==> src/rtl/rpsc_pkg.sv <==
// rtl/rpsc_pkg.sv - shared channel count and annunciator channel state encoding
package rpsc_pkg;

  localparam int NUM_CH = 8;

  typedef enum logic [1:0] {
    IDLE     = 2'd0,
    ALERT    = 2'd1,
    ACKED    = 2'd2,
    RINGBACK = 2'd3
  } ch_state_t;

endpackage

==> src/rtl/rpsc_ann_channel.sv <==
// rtl/rpsc_ann_channel.sv - one annunciator channel FSM; RINGBACK path built only with RPSC_RINGBACK_EN
module rpsc_ann_channel
  import rpsc_pkg::*;
(
  input  logic      clk,
  input  logic      reset,
  input  logic      la,
  input  logic      ack_p,
  input  logic      clear_p,
  output ch_state_t state,
  output logic      enter_alert
);

  assign enter_alert = (state == IDLE) && la;

`ifndef RPSC_RINGBACK_EN
  // Without ringback the operator reset only matters to the first-out register.
  logic unused_clear;
  assign unused_clear = clear_p;
`endif

  always_ff @(posedge clk or posedge reset) begin
    if (reset) begin
      state <= IDLE;
    end else begin
      case (state)
        IDLE:     if (la) state <= ALERT;
        ALERT:    if (ack_p) state <= la ? ACKED : IDLE;
`ifdef RPSC_RINGBACK_EN
        ACKED:    if (!la) state <= RINGBACK;
        RINGBACK: begin
          if (la) state <= ALERT;
          else if (clear_p) state <= IDLE;
        end
`else
        ACKED:    if (!la) state <= IDLE;
`endif
        default:  state <= IDLE;
      endcase
    end
  end

endmodule

==> src/rtl/rpsc_lamp_sequencer.sv <==
// rtl/rpsc_lamp_sequencer.sv - annunciator lamp/horn sequencer with first-out; RPSC_RINGBACK_EN enables ringback
module rpsc_lamp_sequencer
  import rpsc_pkg::*;
#(
  parameter int FLASH_DIV = 25000000,
  parameter int NUM_CH    = rpsc_pkg::NUM_CH
) (
  input  logic              clk,
  input  logic              reset,
  input  logic [NUM_CH-1:0] i_la,
  input  logic              i_ack,
  input  logic              i_clear,
  input  logic              i_lamptest,
  output logic [NUM_CH-1:0] o_lamp,
  output logic              o_horn,
  output logic              o_first_valid,
  output logic [2:0]        o_first_idx
);

  localparam int CW = (FLASH_DIV > 2) ? $clog2(FLASH_DIV) : 1;

  logic [NUM_CH-1:0] la_s1, la_s2;
  logic ack_s1, ack_s2, ack_q;
  logic clear_s1, clear_s2, clear_q;
  logic lt_s1, lt_s2;
  logic ack_p, clear_p;

  always_ff @(posedge clk or posedge reset) begin
    if (reset) begin
      la_s1    <= '0;
      la_s2    <= '0;
      ack_s1   <= 1'b0;
      ack_s2   <= 1'b0;
      ack_q    <= 1'b0;
      clear_s1 <= 1'b0;
      clear_s2 <= 1'b0;
      clear_q  <= 1'b0;
      lt_s1    <= 1'b0;
      lt_s2    <= 1'b0;
    end else begin
      la_s1    <= i_la;
      la_s2    <= la_s1;
      ack_s1   <= i_ack;
      ack_s2   <= ack_s1;
      ack_q    <= ack_s2;
      clear_s1 <= i_clear;
      clear_s2 <= clear_s1;
      clear_q  <= clear_s2;
      lt_s1    <= i_lamptest;
      lt_s2    <= lt_s1;
    end
  end

  assign ack_p   = ack_s2 & ~ack_q;
  assign clear_p = clear_s2 & ~clear_q;

  // Slow phase advances once per four fast-phase toggles.
  logic [CW-1:0] flash_cnt;
  logic [1:0]    fast_toggles;
  logic          fast_ph, slow_ph;

  always_ff @(posedge clk or posedge reset) begin
    if (reset) begin
      flash_cnt    <= '0;
      fast_toggles <= '0;
      fast_ph      <= 1'b0;
      slow_ph      <= 1'b0;
    end else if (flash_cnt == CW'(FLASH_DIV - 1)) begin
      flash_cnt    <= '0;
      fast_ph      <= ~fast_ph;
      fast_toggles <= fast_toggles + 2'd1;
      if (fast_toggles == 2'd3) slow_ph <= ~slow_ph;
    end else begin
      flash_cnt <= flash_cnt + 1'b1;
    end
  end

  ch_state_t         state [NUM_CH];
  logic [NUM_CH-1:0] enter_alert, in_alert, lamp_next;

  for (genvar n = 0; n < NUM_CH; n++) begin : g_ch
    rpsc_ann_channel u_ch (
      .clk         (clk),
      .reset       (reset),
      .la          (la_s2[n]),
      .ack_p       (ack_p),
      .clear_p     (clear_p),
      .state       (state[n]),
      .enter_alert (enter_alert[n])
    );
    assign in_alert[n]  = (state[n] == ALERT);
    assign lamp_next[n] = ((state[n] == ALERT) & fast_ph) | (state[n] == ACKED) |
                          ((state[n] == RINGBACK) & slow_ph);
  end

  logic [2:0] first_next;
  logic       first_release;

  always_comb begin
    first_next = '0;
    for (int n = NUM_CH - 1; n >= 0; n--) begin
      if (enter_alert[n]) first_next = 3'(n);
    end
  end

  assign first_release = clear_p & ~(|in_alert);

  always_ff @(posedge clk or posedge reset) begin
    if (reset) begin
      o_lamp        <= '0;
      o_horn        <= 1'b0;
      o_first_valid <= 1'b0;
      o_first_idx   <= '0;
    end else begin
      o_lamp <= lt_s2 ? '1 : lamp_next;
      o_horn <= |in_alert;
      if (first_release) begin
        o_first_valid <= 1'b0;
        o_first_idx   <= '0;
      end
      // A release and a fresh entry in the same cycle re-arm straight to the new channel.
      if ((!o_first_valid || first_release) && (|enter_alert)) begin
        o_first_valid <= 1'b1;
        o_first_idx   <= first_next;
      end
    end
  end

endmodule

==> config.mk <==
export PLATFORM = ihp-sg13g2
export DESIGN_NAME = rpsc_lamp_sequencer
export DESIGN_NICKNAME = d
export VERILOG_FILES = /design/src/rtl/rpsc_pkg.sv /design/src/rtl/rpsc_ann_channel.sv /design/src/rtl/rpsc_lamp_sequencer.sv
export SDC_FILE = /design/constraint.sdc
export NUM_CORES = 1
export LEC_CHECK = 0
export ABC_AREA = 1
export BUFFER_PORTS_ARGS = -buffer_cell sg13g2_buf_2
export CORE_ASPECT_RATIO = 0.8
export CORE_MARGIN = 24
export CORE_UTILIZATION = 40
export CTS_CLUSTER_SIZE = 7
export DETAILED_ROUTE_END_ITERATION = 10
export SETUP_SLACK_MARGIN = 0.02
export SKIP_CTS_REPAIR_TIMING = 1
export SLEW_MARGIN = 20
export SYNTH_ARGS = -nofsm -noshare
export SYNTH_HDL_FRONTEND = slang
export SYNTH_SLANG_ARGS = --single-unit
==> constraint.sdc <==
create_clock -name clk -period 2.27 [get_ports clk]
set_input_delay 0.454 -clock clk [delete_from_list [all_inputs] [get_ports clk]]
set_output_delay 0.454 -clock clk [all_outputs]
set_load 0.05 [all_outputs]
==> ihp-sg13g2_excerpts/config.mk <==
# Some lines of ihp-sg13g2/config.mk
# A value set with ?= is a default, which the design's own settings replace.
export DONT_USE_CELLS += \
sg13g2_lgcp_1 \
sg13g2_sighold \
sg13g2_slgcp_1 \
sg13g2_dfrbp_2
export IO_PLACER_V ?= Metal2
export IO_PLACER_H ?= Metal3
export MIN_ROUTING_LAYER    ?= Metal2
export MAX_ROUTING_LAYER    ?= Metal5
==> ihp-sg13g2_excerpts/tech.lef <==
# Some lines of ihp-sg13g2/lef/sg13g2_tech.lef
LAYER Metal2
  TYPE ROUTING ;
  DIRECTION VERTICAL ;
  PITCH 0.48 ;
  WIDTH 0.20 ;
END Metal2
LAYER Metal3
  TYPE ROUTING ;
  DIRECTION HORIZONTAL ;
  PITCH 0.42 ;
  WIDTH 0.20 ;
END Metal3
LAYER Metal4
  TYPE ROUTING ;
  DIRECTION VERTICAL ;
  PITCH 0.48 ;
  WIDTH 0.20 ;
END Metal4
LAYER Metal5
  TYPE ROUTING ;
  DIRECTION HORIZONTAL ;
  PITCH 0.42 ;
  WIDTH 0.20 ;
END Metal5
# Some lines of ihp-sg13g2/lef/sg13g2_stdcell.lef
SITE CoreSite
  CLASS CORE ;
  SIZE 0.48 BY 3.78 ;
END CoreSite
==> ihp-sg13g2_excerpts/setRC.tcl <==
# Some lines of ihp-sg13g2/setRC.tcl
# Resistance in kohm and capacitance in pF, per um of wire. Final timing uses extracted values instead.
set_layer_rc -layer Metal2 -resistance 2.53519E-03 -capacitance 1.69121E-04
set_layer_rc -layer Metal3 -resistance 1.54329E-03 -capacitance 1.82832E-04
set_layer_rc -layer Metal4 -resistance 6.31424E-04 -capacitance 1.66454E-04
set_layer_rc -layer Metal5 -resistance 6.84051E-04 -capacitance 8.57431E-05
set_wire_rc -signal -resistance 2.07259E-03 -capacitance 1.73072E-04
set_wire_rc -clock -resistance 2.48603E-03 -capacitance 1.44812E-04
==> ihp-sg13g2_excerpts/cells.lib <==
/* Excerpt of the cell library that the flow read, with its values unchanged. It holds, for a
   selection of cell families, the type with the most total area after synthesis of the first run.
   Some cells of the worst setup path after synthesis of the first run are included. Some of that
   path's arcs have their delay table, in full. Further tables are examples, with their first few
   index points only. Everything else is left out. */
/* ihp-sg13g2/lib/sg13g2_stdcell_typ_1p20V_25C.lib */
library (sg13g2_stdcell_typ_1p20V_25C) {
  delay_model : table_lookup;
  capacitive_load_unit (1,pf);
  leakage_power_unit : "1pW";
  time_unit : "1ns";
  voltage_unit : "1V";
  nom_temperature : 25;
  nom_voltage : 1.2;
  operating_conditions (sg13g2_stdcell_typ_1p20V_25C) {
    process : 1;
    temperature : 25;
    voltage : 1.2;
  }
  power_lut_template (POWER_7x7ds1) {
    variable_1 : input_transition_time;
    variable_2 : total_output_net_capacitance;
  }
  lu_table_template (TIMING_DELAY_7x7ds1) {
    variable_1 : input_net_transition;
    variable_2 : total_output_net_capacitance;
  }
  power_lut_template (passive_POWER_7x1ds1) {
    variable_1 : input_transition_time;
  }
  cell (sg13g2_dfrbpq_1) {
    area : 48.9888;
    cell_leakage_power : 510.516;
    pin (Q) {
      direction : "output";
      function : "IQ";
    }
    pin (CLK) {
      direction : "input";
      capacitance : 0.00276968;
      internal_power () {
        rise_power (passive_POWER_7x1ds1) {
          index_1 ("0.0186, 0.0966, 0.174");
          values ( \
            "0.0110468, 0.0106605, 0.0106869" \
          );
        }
      }
    }
    pin (D) {
      direction : "input";
      capacitance : 0.00141962;
    }
    pin (RESET_B) {
      direction : "input";
      capacitance : 0.00508666;
    }
    ff (IQ,IQN) {
      clear : "RESET_B'";
      clocked_on : "CLK";
      next_state : "D";
    }
  }
  cell (sg13g2_inv_1) {
    area : 5.4432;
    cell_leakage_power : 63.0032;
    pin (Y) {
      direction : "output";
      function : "!(A)";
    }
    pin (A) {
      direction : "input";
      capacitance : 0.00286745;
    }
  }
  cell (sg13g2_inv_2) {
    area : 7.2576;
    pin (Y) {
      direction : "output";
      function : "!(A)";
      timing () {
        related_pin : "A";
        timing_sense : negative_unate;
        timing_type : combinational;
        cell_fall (TIMING_DELAY_7x7ds1) {
          index_1 ("0.0186, 0.0966, 0.174, 0.3294, 0.6408, 1.263, 2.5074");
          index_2 ("0.001, 0.0468, 0.078, 0.1296, 0.216, 0.36, 0.6");
          values ( \
            "0.0173028, 0.0716669, 0.106156, 0.163123, 0.258475, 0.417396, 0.68226", \
            "0.0342181, 0.117249, 0.15504, 0.213225, 0.308645, 0.46743, 0.732307", \
            "0.0429622, 0.15119, 0.195612, 0.259395, 0.357625, 0.516723, 0.781222", \
            "0.0539328, 0.201876, 0.259013, 0.336465, 0.4471, 0.613105, 0.878538", \
            "0.0687964, 0.27678, 0.354385, 0.456963, 0.594909, 0.787725, 1.07158", \
            "0.0883517, 0.380479, 0.491683, 0.632519, 0.819937, 1.06572, 1.40555", \
            "0.113438, 0.515765, 0.676644, 0.88139, 1.14059, 1.48104, 1.92428" \
          );
        }
      }
    }
    pin (A) {
      direction : "input";
      capacitance : 0.00567488;
    }
  }
  cell (sg13g2_nand2_1) {
    area : 7.2576;
    cell_leakage_power : 81.2456;
    pin (Y) {
      direction : "output";
      function : "!(A*B)";
      timing () {
        related_pin : "A";
        timing_sense : negative_unate;
        timing_type : combinational;
        cell_rise (TIMING_DELAY_7x7ds1) {
          index_1 ("0.0186, 0.0966, 0.174, 0.3294, 0.6408, 1.263, 2.5074");
          index_2 ("0.001, 0.0234, 0.039, 0.0648, 0.108, 0.18, 0.3");
          values ( \
            "0.022718, 0.0868603, 0.130096, 0.20142, 0.320847, 0.520133, 0.85146", \
            "0.0437056, 0.129513, 0.174291, 0.246105, 0.365471, 0.565524, 0.89649", \
            "0.0541793, 0.163308, 0.213434, 0.287968, 0.407899, 0.606988, 0.938816", \
            "0.0673349, 0.215685, 0.278617, 0.36541, 0.493274, 0.695091, 1.0268", \
            "0.0822709, 0.29173, 0.37664, 0.49014, 0.644312, 0.865312, 1.20561", \
            "0.0964593, 0.388683, 0.511224, 0.665425, 0.871485, 1.1448, 1.53076", \
            "0.10454, 0.507495, 0.681373, 0.905076, 1.19194, 1.56387, 2.05647" \
          );
        }
      }
      internal_power () {
        related_pin : "B";
        rise_power (POWER_7x7ds1) {
          index_1 ("0.0186, 0.0966");
          index_2 ("0.001, 0.0234, 0.039");
          values ( \
            "0.00191815, 0.00206323, 0.00203896", \
            "0.00176814, 0.00192937, 0.00193448" \
          );
        }
      }
    }
    pin (A) {
      direction : "input";
      capacitance : 0.00288593;
    }
    pin (B) {
      direction : "input";
      capacitance : 0.00297812;
    }
  }
  cell (sg13g2_nor2_2) {
    area : 10.8864;
    pin (Y) {
      direction : "output";
      function : "!(A+B)";
      timing () {
        related_pin : "B";
        timing_sense : negative_unate;
        timing_type : combinational;
        cell_rise (TIMING_DELAY_7x7ds1) {
          index_1 ("0.0186, 0.0966, 0.174, 0.3294, 0.6408, 1.263, 2.5074");
          index_2 ("0.001, 0.0234, 0.039, 0.0648, 0.108, 0.18, 0.3");
          values ( \
            "0.0310609, 0.0993172, 0.144975, 0.219761, 0.344584, 0.552478, 0.899323", \
            "0.0515849, 0.133242, 0.179925, 0.255235, 0.380412, 0.588677, 0.935714", \
            "0.062146, 0.161613, 0.212425, 0.289809, 0.415365, 0.623506, 0.970105", \
            "0.0767924, 0.204997, 0.266687, 0.354271, 0.486423, 0.696637, 1.04305", \
            "0.0960221, 0.26652, 0.346924, 0.456857, 0.612191, 0.839146, 1.19266", \
            "0.121341, 0.34647, 0.454533, 0.599503, 0.797765, 1.07213, 1.46405", \
            "0.153764, 0.45101, 0.594452, 0.790402, 1.05603, 1.41106, 1.90204" \
          );
        }
      }
    }
    pin (A) {
      direction : "input";
      capacitance : 0.00580332;
    }
    pin (B) {
      direction : "input";
      capacitance : 0.00560432;
    }
  }
}
# == The excerpt's cells in the synthesized netlist of the first run ==
# synth_cells_by_type
lib_cell,n,area_um2
dfrbpq_1,82,4017.1
nand2_1,42,304.8
inv_1,51,277.6
nor2_2,3,32.7
inv_2,1,7.3
types not in the excerpt (17),151,1455.1
total,330,6094.6

# == Cell delays on the worst setup path before layout of the first run ==
# Ideal clock, no wire load.
# synth_launch
path_type,reg-to-reg
launch_clock_arrival_ns,0.0000
# synth_path_arcs
lib_cell,pins,edges,in_slew_ns,load_cap_pF,arc_delay_ns
dfrbpq_1,CLK to Q,rise to rise,0.0000,0.0144,0.1864
nand2_2,A to Y,rise to fall,0.0686,0.0136,0.0726
nor3_2,C to Y,fall to rise,0.0600,0.0140,0.1186
nand4_1,A to Y,rise to fall,0.1276,0.0133,0.1960
nor3_2,C to Y,fall to rise,0.1886,0.0136,0.1498
nand3_1,A to Y,rise to fall,0.1419,0.0108,0.1483
nor3_2,C to Y,fall to rise,0.1280,0.0089,0.1134
nand3_1,A to Y,rise to fall,0.1070,0.0187,0.1906
nor2_2,B to Y,fall to rise,0.1809,0.0117,0.1111
inv_2,A to Y,rise to fall,0.0926,0.0109,0.0509
nor2_2,B to Y,fall to rise,0.0353,0.0117,0.0694
nand2b_2,B to Y,rise to fall,0.0682,0.0059,0.0531
nand2_1,A to Y,fall to rise,0.0395,0.0058,0.0432
nor2_2,B to Y,rise to fall,0.0442,0.0014,0.0266
# synth_path_end
arrival_ns,1.5297
required_time_ns,2.1511
setup_slack_ns,0.6214

==> flow_metrics.env, run 1 <==
export IMPL_timing_reg2reg_setup_slack_ns=0.34
export IMPL_routedWlPerCell_um=21.2
export IMPL_finalWeightedCongestion=0.448
export IMPL_ys_warn_count=1
export IMPL_rsz_0062_raised_after_global_routing="no"
export IMPL_syn_instance_count=330
export IMPL_worst_slew_pin_transition_ns=0.240
export IMPL_floorplan_die_area_mm2=0.0295
export IMPL_detailed_route_wire_length_um=8450
export IMPL_finalClockSkew_ns=0.00826
export IMPL_vias_in_the_first_global_route=2396
export IMPL_boundaryPins=26
export IMPL_clk_pin_slew_ns=0.03
export IMPL_detailroute_wirelength_metal3_um=4150
export IMPL_initial_utilization_pct=41.8
export IMPL_tritoncts_num_buffers=17
export IMPL_worstPathCellList="nand2_2 -> nor3_2 -> nand4_1 -> nor3_2 -> nand3_1 -> nor3_2 -> nand3_1 -> nor2_2 -> inv_2 -> nor3_2 -> nor2_1 -> nor2_2"
export IMPL_insertion_delay_ns=0.33
export IMPL_dominant_combinational_cell_family_by_area_after_synthesis="simple AND/OR/NAND/NOR gates"
export IMPL_n_fill_cell=841
export IMPL_grt_antenna_before_repair=0
export IMPL_route_metal4_wl_um=97
export IMPL_ctsHtreeMaxLevel=4
export IMPL_post_synth_instance_area_mm2=0.00609
export IMPL_final_nets=400
export IMPL_synth_compound_gate_area_share_pct=5.06
export IMPL_worstSetupStartpointType="flip-flop"
export IMPL_ant_nets=0
export IMPL_drt_iter0_drc=141
export IMPL_path_max_fanout=4
export IMPL_io_buffer_count=25
export IMPL_post_detailed_placement_half_perimeter_wirelength_um=6470
export IMPL_final_setup_viol_count=0
export IMPL_postSynthAreaPerCell_um2=18.5
export IMPL_finalHoldViolations=0
export IMPL_setup_total_negative_slack_ns=0
export IMPL_grtUsageTotal_pct=4.16
export IMPL_grt_max_degree=17
export IMPL_cts_num_sinks=82
export IMPL_diodes=0
export IMPL_synth_xor_area_share_pct=3.10
export IMPL_synth_top_area_share_pct=65.9
export IMPL_cts_root_buffer_cell="sg13g2_buf_4"
export IMPL_floorplan_tapcells=0
export IMPL_synth_register_bits=82
export IMPL_synth_simple_gate_area_share_pct=20.8
export IMPL_synthesis_nets=343
export IMPL_relSlewSlack_pct=90.4
export IMPL_finalPower_w=0.00345
export IMPL_post_route_cells_drive_above_1_share_pct=13.5
export IMPL_max_freq_mhz=519
export IMPL_failed_checks="fanout limit"
export IMPL_ir_drop_mv=5.29
export IMPL_dominantRegCellSynth="sg13g2_dfrbpq_1"
export IMPL_cpPeakStageDelay_ns=0.23
export IMPL_placementRows=28
export IMPL_detail_route_first_pass_iterations=4
export IMPL_finalCriticalPeriod_ns=1.93
export IMPL_synth_common_cells="sg13g2_dfrbpq_1, sg13g2_inv_1, sg13g2_nand2_1"
export IMPL_outcome="finished with violations"
export IMPL_die_span_y_um=158
export IMPL_worst_hold_path_type="flip-flop to flip-flop"
export IMPL_coreArea_mm2=0.0146
export IMPL_yosysTopAreaCell="sg13g2_dfrbpq_1"
export IMPL_layout_area_overhead_vs_synth_pct=13.0
export IMPL_cts_buffer_depth=2
export IMPL_drv_max_cap_violation_count=0
export IMPL_p_per_area_mw_per_mm2=501
export IMPL_dr_max_layer_used="Metal4"
export IMPL_critical_path_slowest_cell="sg13g2_nand4_1"
export IMPL_finalCritPeriodShare_pct=84.8
export IMPL_synth_area_mux_share_pct=0
export IMPL_grt_overflow_total=0
export IMPL_die_x_um=186
export IMPL_cts_tree="done"
export IMPL_dr_total_vias=2253
export IMPL_crit_path_end_kind="flip-flop"
export IMPL_critical_path_class="flip-flop to flip-flop"
export IMPL_grt_first_pass_wirelength_um=14000
export IMPL_critical_path_arrival_ns=2.14
export IMPL_wl_metal2_um=4200
export IMPL_static_leakage_nw=516
export IMPL_critical_path_most_common_cell="sg13g2_nor3_2"
export IMPL_drv_slew=0
export IMPL_avgViaCountPerCell=5.65
export IMPL_yosys_cell_count_top_type="sg13g2_dfrbpq_1"
export IMPL_fanout_violations=1
export IMPL_drt_drc_violations_left=0
export IMPL_synth_cell_type_count=22
export IMPL_synth_top_cells_by_area="sg13g2_dfrbpq_1, sg13g2_nand2_1, sg13g2_inv_1"
export IMPL_synth_yosys_seq_area_share_pct=65.9
export IMPL_timing_critical_path_required_ns=2.49
## per-layer routing
layer / up-vias / global-route usage, %
Metal1: 1241 / -
Metal2: 990 / 9.37
Metal3: 22 / 7.37
Metal4: 0 / 0.0443
Metal5: - / 0
## critical path: cells and delay by family, from the launching register on
kind | cells | cell delay, ns
AND/OR/NAND/NOR | 11 | 1.56
flip-flops | 1 | 0.21
buffers and inverters | 1 | 0.06
## report_power, final
| part | internal [W] | switching (W) |
|---|---|---|
| clock | 0.000549 | 0.000375 |
| sequential | 0.00211 | 0.0000389 |
| combinational | 0.000115 | 0.000260 |
| total | 0.00278 | 0.000674 |
## per-stage QoR
step | std cells | instance area (um2) | setup WS, ns | hold WS [ns] | utilization [%]
after floorplan | 330 | 6090 | 0.187 | 0.184 | -
after global placement | 368 | 6420 | 0.433 | 0.184 | 44.0
after detailed placement | 368 | 6420 | 0.329 | 0.184 | 44.0
after CTS | 399 | 6880 | 0.324 | 0.192 | 47.2
after global routing | 399 | 6880 | 0.0859 | 0.159 | 47.2
final | 399 | 6880 | 0.345 | 0.191 | 47.2
## cells by family (layout without fill, tap and decap cells)
kind of cell,Yosys count,count (layout)
XOR/XNOR,13,13
flip-flops,82,82
buffers and inverters,56,125
AND/OR/NAND/NOR,145,145
AO/OA/AOI/OAI,34,34
## cells in the final DEF, fill, tap and decap left out
cell             instances
sg13g2_inv_2             1
sg13g2_a21oi_1          17
sg13g2_xnor2_1           9
sg13g2_nor3_1           17
sg13g2_dfrbpq_1         82
sg13g2_nor2b_1           7
sg13g2_nor4_1            4
sg13g2_nor3_2            6
sg13g2_nor2_1           30
sg13g2_inv_1            65
sg13g2_buf_1            17
sg13g2_nand2_1          42
sg13g2_nand4_1           4
sg13g2_nand2b_1          9
sg13g2_nand3_1          14
sg13g2_nand2b_2          1
sg13g2_buf_8            16
sg13g2_xor2_1            4
sg13g2_o21ai_1          17
sg13g2_buf_4             1
sg13g2_buf_2            25
sg13g2_and2_1            4
sg13g2_nand3b_1          3
sg13g2_nor2_2            3
sg13g2_nand2_2           1
## state kept, by name (all words and copies together) (netlist names)
name / flops
ack_q: 1
ack_s1: 1
ack_s2: 1
clear_q: 1
clear_s1: 1
clear_s2: 1
fast_ph: 1
fast_toggles: 2
flash_cnt: 25
g_ch.u_ch.state: 16
la_s1: 8
la_s2: 8
lt_s1: 1
lt_s2: 1
o_first_idx: 3
o_first_valid: 1
o_horn: 1
o_lamp: 8
slow_ph: 1
## worst paths after layout
check	start	end	cells past startpoint
worst max register to register	flash_cnt[0]	flash_cnt[21]	12
worst max-delay path	flash_cnt[0]	flash_cnt[21]	12
max in group asynchronous	reset	ack_q	4
worst min register to register	la_s1[1]	la_s2[1]	0
worst min-delay path	la_s1[1]	la_s2[1]	0
min in group asynchronous	reset	flash_cnt[19]	2
## final cells by class
class | count | area [um2] | area share [%]
flip-flops and latches | 82 | 4020 | 58.4
multi-input cells | 192 | 1760 | 25.6
clock buffers | 17 | 392 | 5.69
repair buffers | 42 | 350 | 5.09
inverters | 52 | 285 | 4.14
clock inverters | 14 | 76.2 | 1.11
(Power assumes the default switching activity.)
==> run 2, diff against run 1 <==
--- a/config.mk
+++ b/config.mk
@@ -5,7 +5,7 @@
 export SDC_FILE = /design/constraint.sdc
 export NUM_CORES = 1
 export LEC_CHECK = 0
-export ABC_AREA = 1
+export ABC_AREA = 0
 export BUFFER_PORTS_ARGS = -buffer_cell sg13g2_buf_2
 export CORE_ASPECT_RATIO = 0.8
 export CORE_MARGIN = 24
==> constraint.sdc (replaced) <==
create_clock -name clk -period 1.9 [get_ports clk]
set_input_delay 0.38 -clock clk [delete_from_list [all_inputs] [get_ports clk]]
set_output_delay 0.38 -clock clk [all_outputs]
set_load 0.05 [all_outputs]
==> run 2 against run 1 <==
Power grew 33%. Clock skew increased by 0.0084 ns. Cell area grew 7.6%. Area after synthesis up 1.5%. Largest power group unchanged. Register-to-register slack improved by 0.06 ns. First-iteration DRC count decreased by 19%. Count of clock-buffer cells in the layout unchanged. Setup slack improved by 0.063 ns. Sequential power up 15%. Cell count down 2.3%. The flow still finishes with violations (fanout limit). Via count increased by 2.5%.
==> flow_metrics.env, run 2 <==
export IMPL_syn_instance_count=314
export IMPL_die_span_y_um=159
export IMPL_finalCritPeriodShare_pct=78.5
export IMPL_grt_util_metal2_pct=10.3
export IMPL_relSlewSlack_pct=87.4
export IMPL_tritoncts_num_buffers=17
export IMPL_worst_hold_path_type="input port to flip-flop"
export IMPL_vias_in_the_first_global_route=2513
export IMPL_placementRows=28
export IMPL_place_ws_ns=0.427
export IMPL_ys_warn_count=1
export IMPL_synth_top_cells_by_area="sg13g2_dfrbpq_1, sg13g2_xnor2_1, sg13g2_nor2b_1"
export IMPL_regArea_mm2=0.00402
export IMPL_insertion_delay_ns=0.30
export IMPL_cts_buffer_depth=2
export IMPL_layout_cells_most_common="sg13g2_dfrbpq_1"
export IMPL_grt_max_degree=17
export IMPL_synth_common_cells="sg13g2_dfrbpq_1, sg13g2_nor2_1, sg13g2_nor2b_1"
export IMPL_initial_utilization_pct=42.1
export IMPL_rsz_0062_raised_after_global_routing="no"
export IMPL_floorplan_die_area_mm2=0.0298
export IMPL_grt_antenna_before_repair=0
export IMPL_metal4_usage_in_global_routing_pct=0
export IMPL_setup_total_negative_slack_ns=0
export IMPL_synth_yosys_seq_area_share_pct=64.9
export IMPL_grt_first_pass_wirelength_um=15200
export IMPL_post_route_cells_drive_above_1_share_pct=12.3
export IMPL_ctsHtreeMaxLevel=4
export IMPL_drv_slew=0
export IMPL_layout_area_overhead_vs_synth_pct=19.7
export IMPL_finalInstanceArea_mm2=0.00740
export IMPL_die_x_um=187
export IMPL_grt_overflow_total=0
export IMPL_groute_layer_metal3_usage_pct=7.78
export IMPL_critical_path_slowest_cell="sg13g2_nand4_1"
export IMPL_finalCriticalPeriod_ns=1.49
export IMPL_detailed_route_wire_length_um=8870
export IMPL_synthesis_nets=327
export IMPL_cts_num_sinks=82
export IMPL_dominantRegCellSynth="sg13g2_dfrbpq_1"
export IMPL_coreArea_mm2=0.0147
export IMPL_path_max_fanout=5
export IMPL_finalWeightedCongestion=0.467
export IMPL_critical_path_arrival_ns=1.68
export IMPL_worst_slew_pin_transition_ns=0.315
export IMPL_timing_reg2reg_setup_slack_ns=0.41
export IMPL_io_buffer_count=25
export IMPL_clk_pin_slew_ns=0.03
export IMPL_drt_iter0_drc=114
export IMPL_n_fill_cell=813
export IMPL_critical_path_class="flip-flop to flip-flop"
export IMPL_crit_path_end_kind="flip-flop"
export IMPL_synth_register_bits=82
export IMPL_final_nets=391
export IMPL_yosysTopAreaCell="sg13g2_dfrbpq_1"
export IMPL_post_synth_instance_area_mm2=0.00619
export IMPL_max_freq_mhz=670
export IMPL_dpl_cell_area_mm2=0.00658
export IMPL_fanout_violations=1
export IMPL_boundaryPins=26
export IMPL_detail_route_first_pass_iterations=4
export IMPL_critical_path_most_common_cell="sg13g2_nand4_1"
export IMPL_grtUsageTotal_pct=4.47
export IMPL_worst_slack_ns=0.408
export IMPL_final_setup_viol_count=0
export IMPL_floorplan_tapcells=0
export IMPL_worstPathCellList="nand4_1 -> nor4_2 -> nand4_1 -> nor3_1 -> xnor2_1 -> nor2_1"
export IMPL_regMostFlops="flash_cnt"
export IMPL_finalHoldViolations=0
export IMPL_finalClockSkew_ns=0.0167
export IMPL_worstSetupStartpointType="flip-flop"
export IMPL_drt_drc_violations_left=0
export IMPL_failed_checks="fanout limit"
export IMPL_post_detailed_placement_half_perimeter_wirelength_um=6590
export IMPL_ant_nets=0
export IMPL_grt_busiest_layer="Metal2"
export IMPL_postSynthAreaPerCell_um2=19.7
export IMPL_synth_cell_type_count=24
export IMPL_static_leakage_nw=504
export IMPL_timing_critical_path_required_ns=2.08
export IMPL_avgViaCountPerCell=5.92
export IMPL_dr_total_vias=2310
export IMPL_yosys_cell_count_top_type="sg13g2_dfrbpq_1"
export IMPL_routedWlPerCell_um=22.7
export IMPL_diodes=0
export IMPL_drv_max_cap_violation_count=0
export IMPL_hold_slack_ns=0.165
export IMPL_ir_drop_mv=11.4
export IMPL_top_regs="flash_cnt x25, g_ch.u_ch.state x16"
export IMPL_flip_flop_count_of_the_largest_register_all_copies_and_words_added=25
export IMPL_multi_input_area_mm2=0.00208
export IMPL_layout_common_cells="sg13g2_dfrbpq_1, sg13g2_nor2_1, sg13g2_nor2b_1, sg13g2_a21oi_1, sg13g2_buf_2"
export IMPL_cpPeakStageDelay_ns=0.30
export IMPL_cts_tree="done"
export IMPL_p_per_area_mw_per_mm2=621
export IMPL_outcome="finished with violations"
export IMPL_synth_top_area_share_pct=64.9
export IMPL_cts_root_buffer_cell="sg13g2_buf_8"
## run 2: changes by cell type after synthesis, sizes merged, moves of 10 or more
cell,previous run,this run
a21oi,17,27
inv,52,9
nand2,43,22
nor2b,7,28
nor3,23,4
or2,0,11
## run 2: logic make-up after synthesis
family                    after synthesis  share of synthesized area [%]
and+or+nand+nor                       141                           19.8
DFF                                    82                           64.9
AOI/OAI and AO/OA                      51                           7.77
xor gates and xnor gates               26                           6.10
buffers and inverters                  14                           1.38
## run 2: metal layers
metal	part of all wire, %	wire length [um]
Metal5	0	0
Metal2	49	4330
Metal3	50	4440
Metal4	1.1	97
## run 2: critical path: cells and delay by family (launching register included)
family / cells / cell delay, ns
flops: 1 / 0.23
xor+xnor: 1 / 0.14
simple gates: 5 / 1.02
## run 2: path summary, 6_finish.rpt
path | start | to | cells past startpoint
max | flash_cnt[0] | flash_cnt[21] | 6
min | i_la[1] | la_s1[1] | 1
max reg2reg | flash_cnt[0] | flash_cnt[21] | 6
min reg2reg | la_s1[4] | la_s2[4] | 0
max in group asynchronous | reset | la_s1[1] | 4
min in group asynchronous | reset | la_s2[3] | 3
## run 2: metrics by stage
step | cells | util, % | power, W
after floorplan | 314 | - | 0.00269
after global placement | 359 | 44.8 | 0.00276
after detailed placement | 359 | 44.8 | 0.00278
after CTS | 390 | 50.4 | 0.00464
after global routing | 390 | 50.4 | 0.00476
final | 390 | 50.4 | 0.00460
## run 2: area by class of cell
class | instances | share of cell area [%]
sequential | 82 | 54.3
multi-input combinational | 218 | 28.2
clock buffer | 17 | 10.1
timing repair buffer | 50 | 5.76
clock inverter | 14 | 1.03
inverter | 9 | 0.686
## run 2: where the power goes
group	total, W	internal, W	switching (W)
clock network	0.00184	0.00128	0.000562
registers	0.00248	0.00242	0.0000634
logic	0.000278	0.000115	0.000163
==> run 3, diff against run 2 <==
--- a/config.mk
+++ b/config.mk
@@ -5,7 +5,7 @@
 export SDC_FILE = /design/constraint.sdc
 export NUM_CORES = 1
 export LEC_CHECK = 0
-export ABC_AREA = 0
+export ABC_AREA = 1
 export BUFFER_PORTS_ARGS = -buffer_cell sg13g2_buf_2
 export CORE_ASPECT_RATIO = 0.8
 export CORE_MARGIN = 24
==> constraint.sdc (replaced) <==
create_clock -name clk -period 1.25 [get_ports clk]
set_input_delay 0.25 -clock clk [delete_from_list [all_inputs] [get_ports clk]]
set_output_delay 0.25 -clock clk [all_outputs]
set_load 0.05 [all_outputs]
==> run 3 against run 2 <==
The run ends with fanout limit, setup timing unresolved. Fmax fell by 0.13%. Power is 40% higher. Wire length increased by 7.5%. Sequential share of layout area is 1.4 points lower. Highest routed layer unchanged. Cell area grew 3.1%. Largest power group unchanged. Sequential cell count is the same. Via count increased by 9.9%.
==> flow_metrics.env, run 3 (synthesis results as in run 1) <==
export IMPL_diodes=0
export IMPL_p_per_area_mw_per_mm2=846
export IMPL_post_route_cells_drive_above_1_share_pct=20.7
export IMPL_floorplan_die_area_mm2=0.0295
export IMPL_vias_in_the_first_global_route=2642
export IMPL_coreArea_mm2=0.0146
export IMPL_detailed_route_wire_length_um=9530
export IMPL_initial_utilization_pct=41.8
export IMPL_path_max_fanout=3
export IMPL_worstSetupStartpoint="flash_cnt[1]"
export IMPL_layout_common_cells="sg13g2_dfrbpq_1, sg13g2_buf_1, sg13g2_inv_1, sg13g2_nand2_1, sg13g2_buf_2"
export IMPL_drt_drc_violations_left=0
export IMPL_finalHoldViolations=0
export IMPL_ant_nets=0
export IMPL_cts_root_buffer_cell="sg13g2_buf_4"
export IMPL_avgViaCountPerCell=5.47
export IMPL_critical_path_class="flip-flop to flip-flop"
export IMPL_worstSetupStartpointType="flip-flop"
export IMPL_relSlewSlack_pct=86.3
export IMPL_detail_route_first_pass_iterations=4
export IMPL_drv_slew=0
export IMPL_drv_max_cap_violation_count=0
export IMPL_cts_num_sinks=82
export IMPL_grt_first_pass_wirelength_um=15400
export IMPL_die_span_y_um=158
export IMPL_fanout_violations=1
export IMPL_cts_tree="done"
export IMPL_dpl_cell_area_mm2=0.00678
export IMPL_place_ws_ns=-0.300
export IMPL_insertion_delay_ns=0.33
export IMPL_hold_slack_ns=0.171
export IMPL_finalInstanceArea_mm2=0.00763
export IMPL_worst_hold_path_type="input port to asynchronous set/reset pin"
export IMPL_ctsHtreeMaxLevel=4
export IMPL_worst_slew_pin_transition_ns=0.342
export IMPL_top_regs="flash_cnt x25, g_ch.u_ch.state x16"
export IMPL_dr_total_vias=2539
export IMPL_post_detailed_placement_half_perimeter_wirelength_um=7050
export IMPL_drt_iter0_drc=111
export IMPL_timing_critical_path_required_ns=1.46
export IMPL_routedWlPerCell_um=20.5
export IMPL_clk_pin_slew_ns=0.03
export IMPL_r2r_start="flash_cnt[1]"
export IMPL_grt_overflow_total=0
export IMPL_ir_drop_mv=5.35
export IMPL_tritoncts_num_buffers=17
export IMPL_floorplan_tapcells=0
export IMPL_finalCriticalPeriod_ns=1.49
export IMPL_n_fill_cell=810
export IMPL_grt_antenna_before_repair=0
export IMPL_finalWeightedCongestion=0.458
export IMPL_critical_path_arrival_ns=1.70
export IMPL_worst_slack_ns=-0.244
export IMPL_grtUsageTotal_pct=4.57
export IMPL_finalClockSkew_ns=0.00367
export IMPL_failed_checks="fanout limit, setup timing"
export IMPL_rsz_0062_raised_after_global_routing="yes"
export IMPL_regMostFlops="flash_cnt"
export IMPL_setup_total_negative_slack_ns=-1.90
export IMPL_boundaryPins=26
export IMPL_final_setup_viol_count=12
export IMPL_finalCritPeriodShare_pct=120
export IMPL_final_nets=465
export IMPL_outcome="finished with violations"
export IMPL_flip_flop_count_of_the_largest_register_all_copies_and_words_added=25
export IMPL_layout_area_overhead_vs_synth_pct=25.2
export IMPL_max_freq_mhz=669
export IMPL_io_buffer_count=25
export IMPL_cts_buffer_depth=2
export IMPL_placementRows=28
export IMPL_static_leakage_nw=478
export IMPL_grt_max_degree=17
export IMPL_layout_cells_most_common="sg13g2_dfrbpq_1"
export IMPL_crit_path_end_kind="flip-flop"
export IMPL_die_x_um=186
==> run 3: cell count changes in the layout (fill, tap and decap cells not counted), sizes merged, moves of 19 or more <==
cell,previous run,this run
nand2,22,43
inv,23,66
nor2b,28,7
nor3,4,23
buf,67,113
==> run 3: layout make-up <==
type                    count  area [um2]  area share [%]
clock buffers              17         392            5.13
clock inverters            14        76.2           0.998
inverters                  52         298            3.90
multi-input cells         192        1870            24.4
flip-flops and latches     82        4030            52.8
repair buffers            107         969            12.7
==> run 3: report_power, final <==
group | internal [W] | total, W | switching [W]
Sequential | 0.00385 | 0.00393 | 0.0000826
Clock | 0.000997 | 0.00167 | 0.000676
Combinational | 0.000311 | 0.000855 | 0.000544
Total | 0.00515 | 0.00646 | 0.00130
==> run 3: metrics by stage <==
stage	total power (W)	util, %	std cells
4_1_cts	0.00638	49.7	444
2_1_floorplan	0.00443	-	330
6_report	0.00646	52.4	464
5_1_grt	0.00672	52.4	464
3_3_place_gp	0.00468	46.5	412
3_5_place_dp	0.00469	46.5	413
==> run 3: path summary, 6_finish.rpt <==
| path | end | slack (ns) | depth (start not counted) |
|---|---|---|---|
| worst max register to register | flash_cnt[22] | -0.24 | 13 |
| max in group asynchronous | la_s1[7] | 0.63 | 5 |
| worst min register to register | ack_s2 | 0.19 | 0 |
| worst min-delay path | flash_cnt[22] | 0.17 | 2 |
| worst max-delay path | flash_cnt[22] | -0.24 | 13 |
| min in group clk | ack_s2 | 0.19 | 0 |
==> run 3: metal layers <==
layer / wire, um / global-route usage, % / up-vias
Metal2: 4950 / 10.8 / 1139
Metal5: 0 / 0 / -
Metal3: 4430 / 7.74 / 23
Metal1: - / - / 1377
Metal4: 154 / 0 / 0
==> run 3: critical path: stages (launching register included) <==
cell and delay, ns:
sg13g2_dfrbpq_2 0.19, sg13g2_nand2_2 0.06, sg13g2_nor3_2 0.09, sg13g2_nand4_1 0.15, sg13g2_nor3_2 0.11, sg13g2_nand3_1 0.14
sg13g2_nor3_2 0.11, sg13g2_nand3_1 0.10, sg13g2_buf_4 0.10, sg13g2_nor2_2 0.07, sg13g2_inv_2 0.05, sg13g2_nor2_2 0.08
sg13g2_nand2b_2 0.07, sg13g2_a21oi_1 0.06
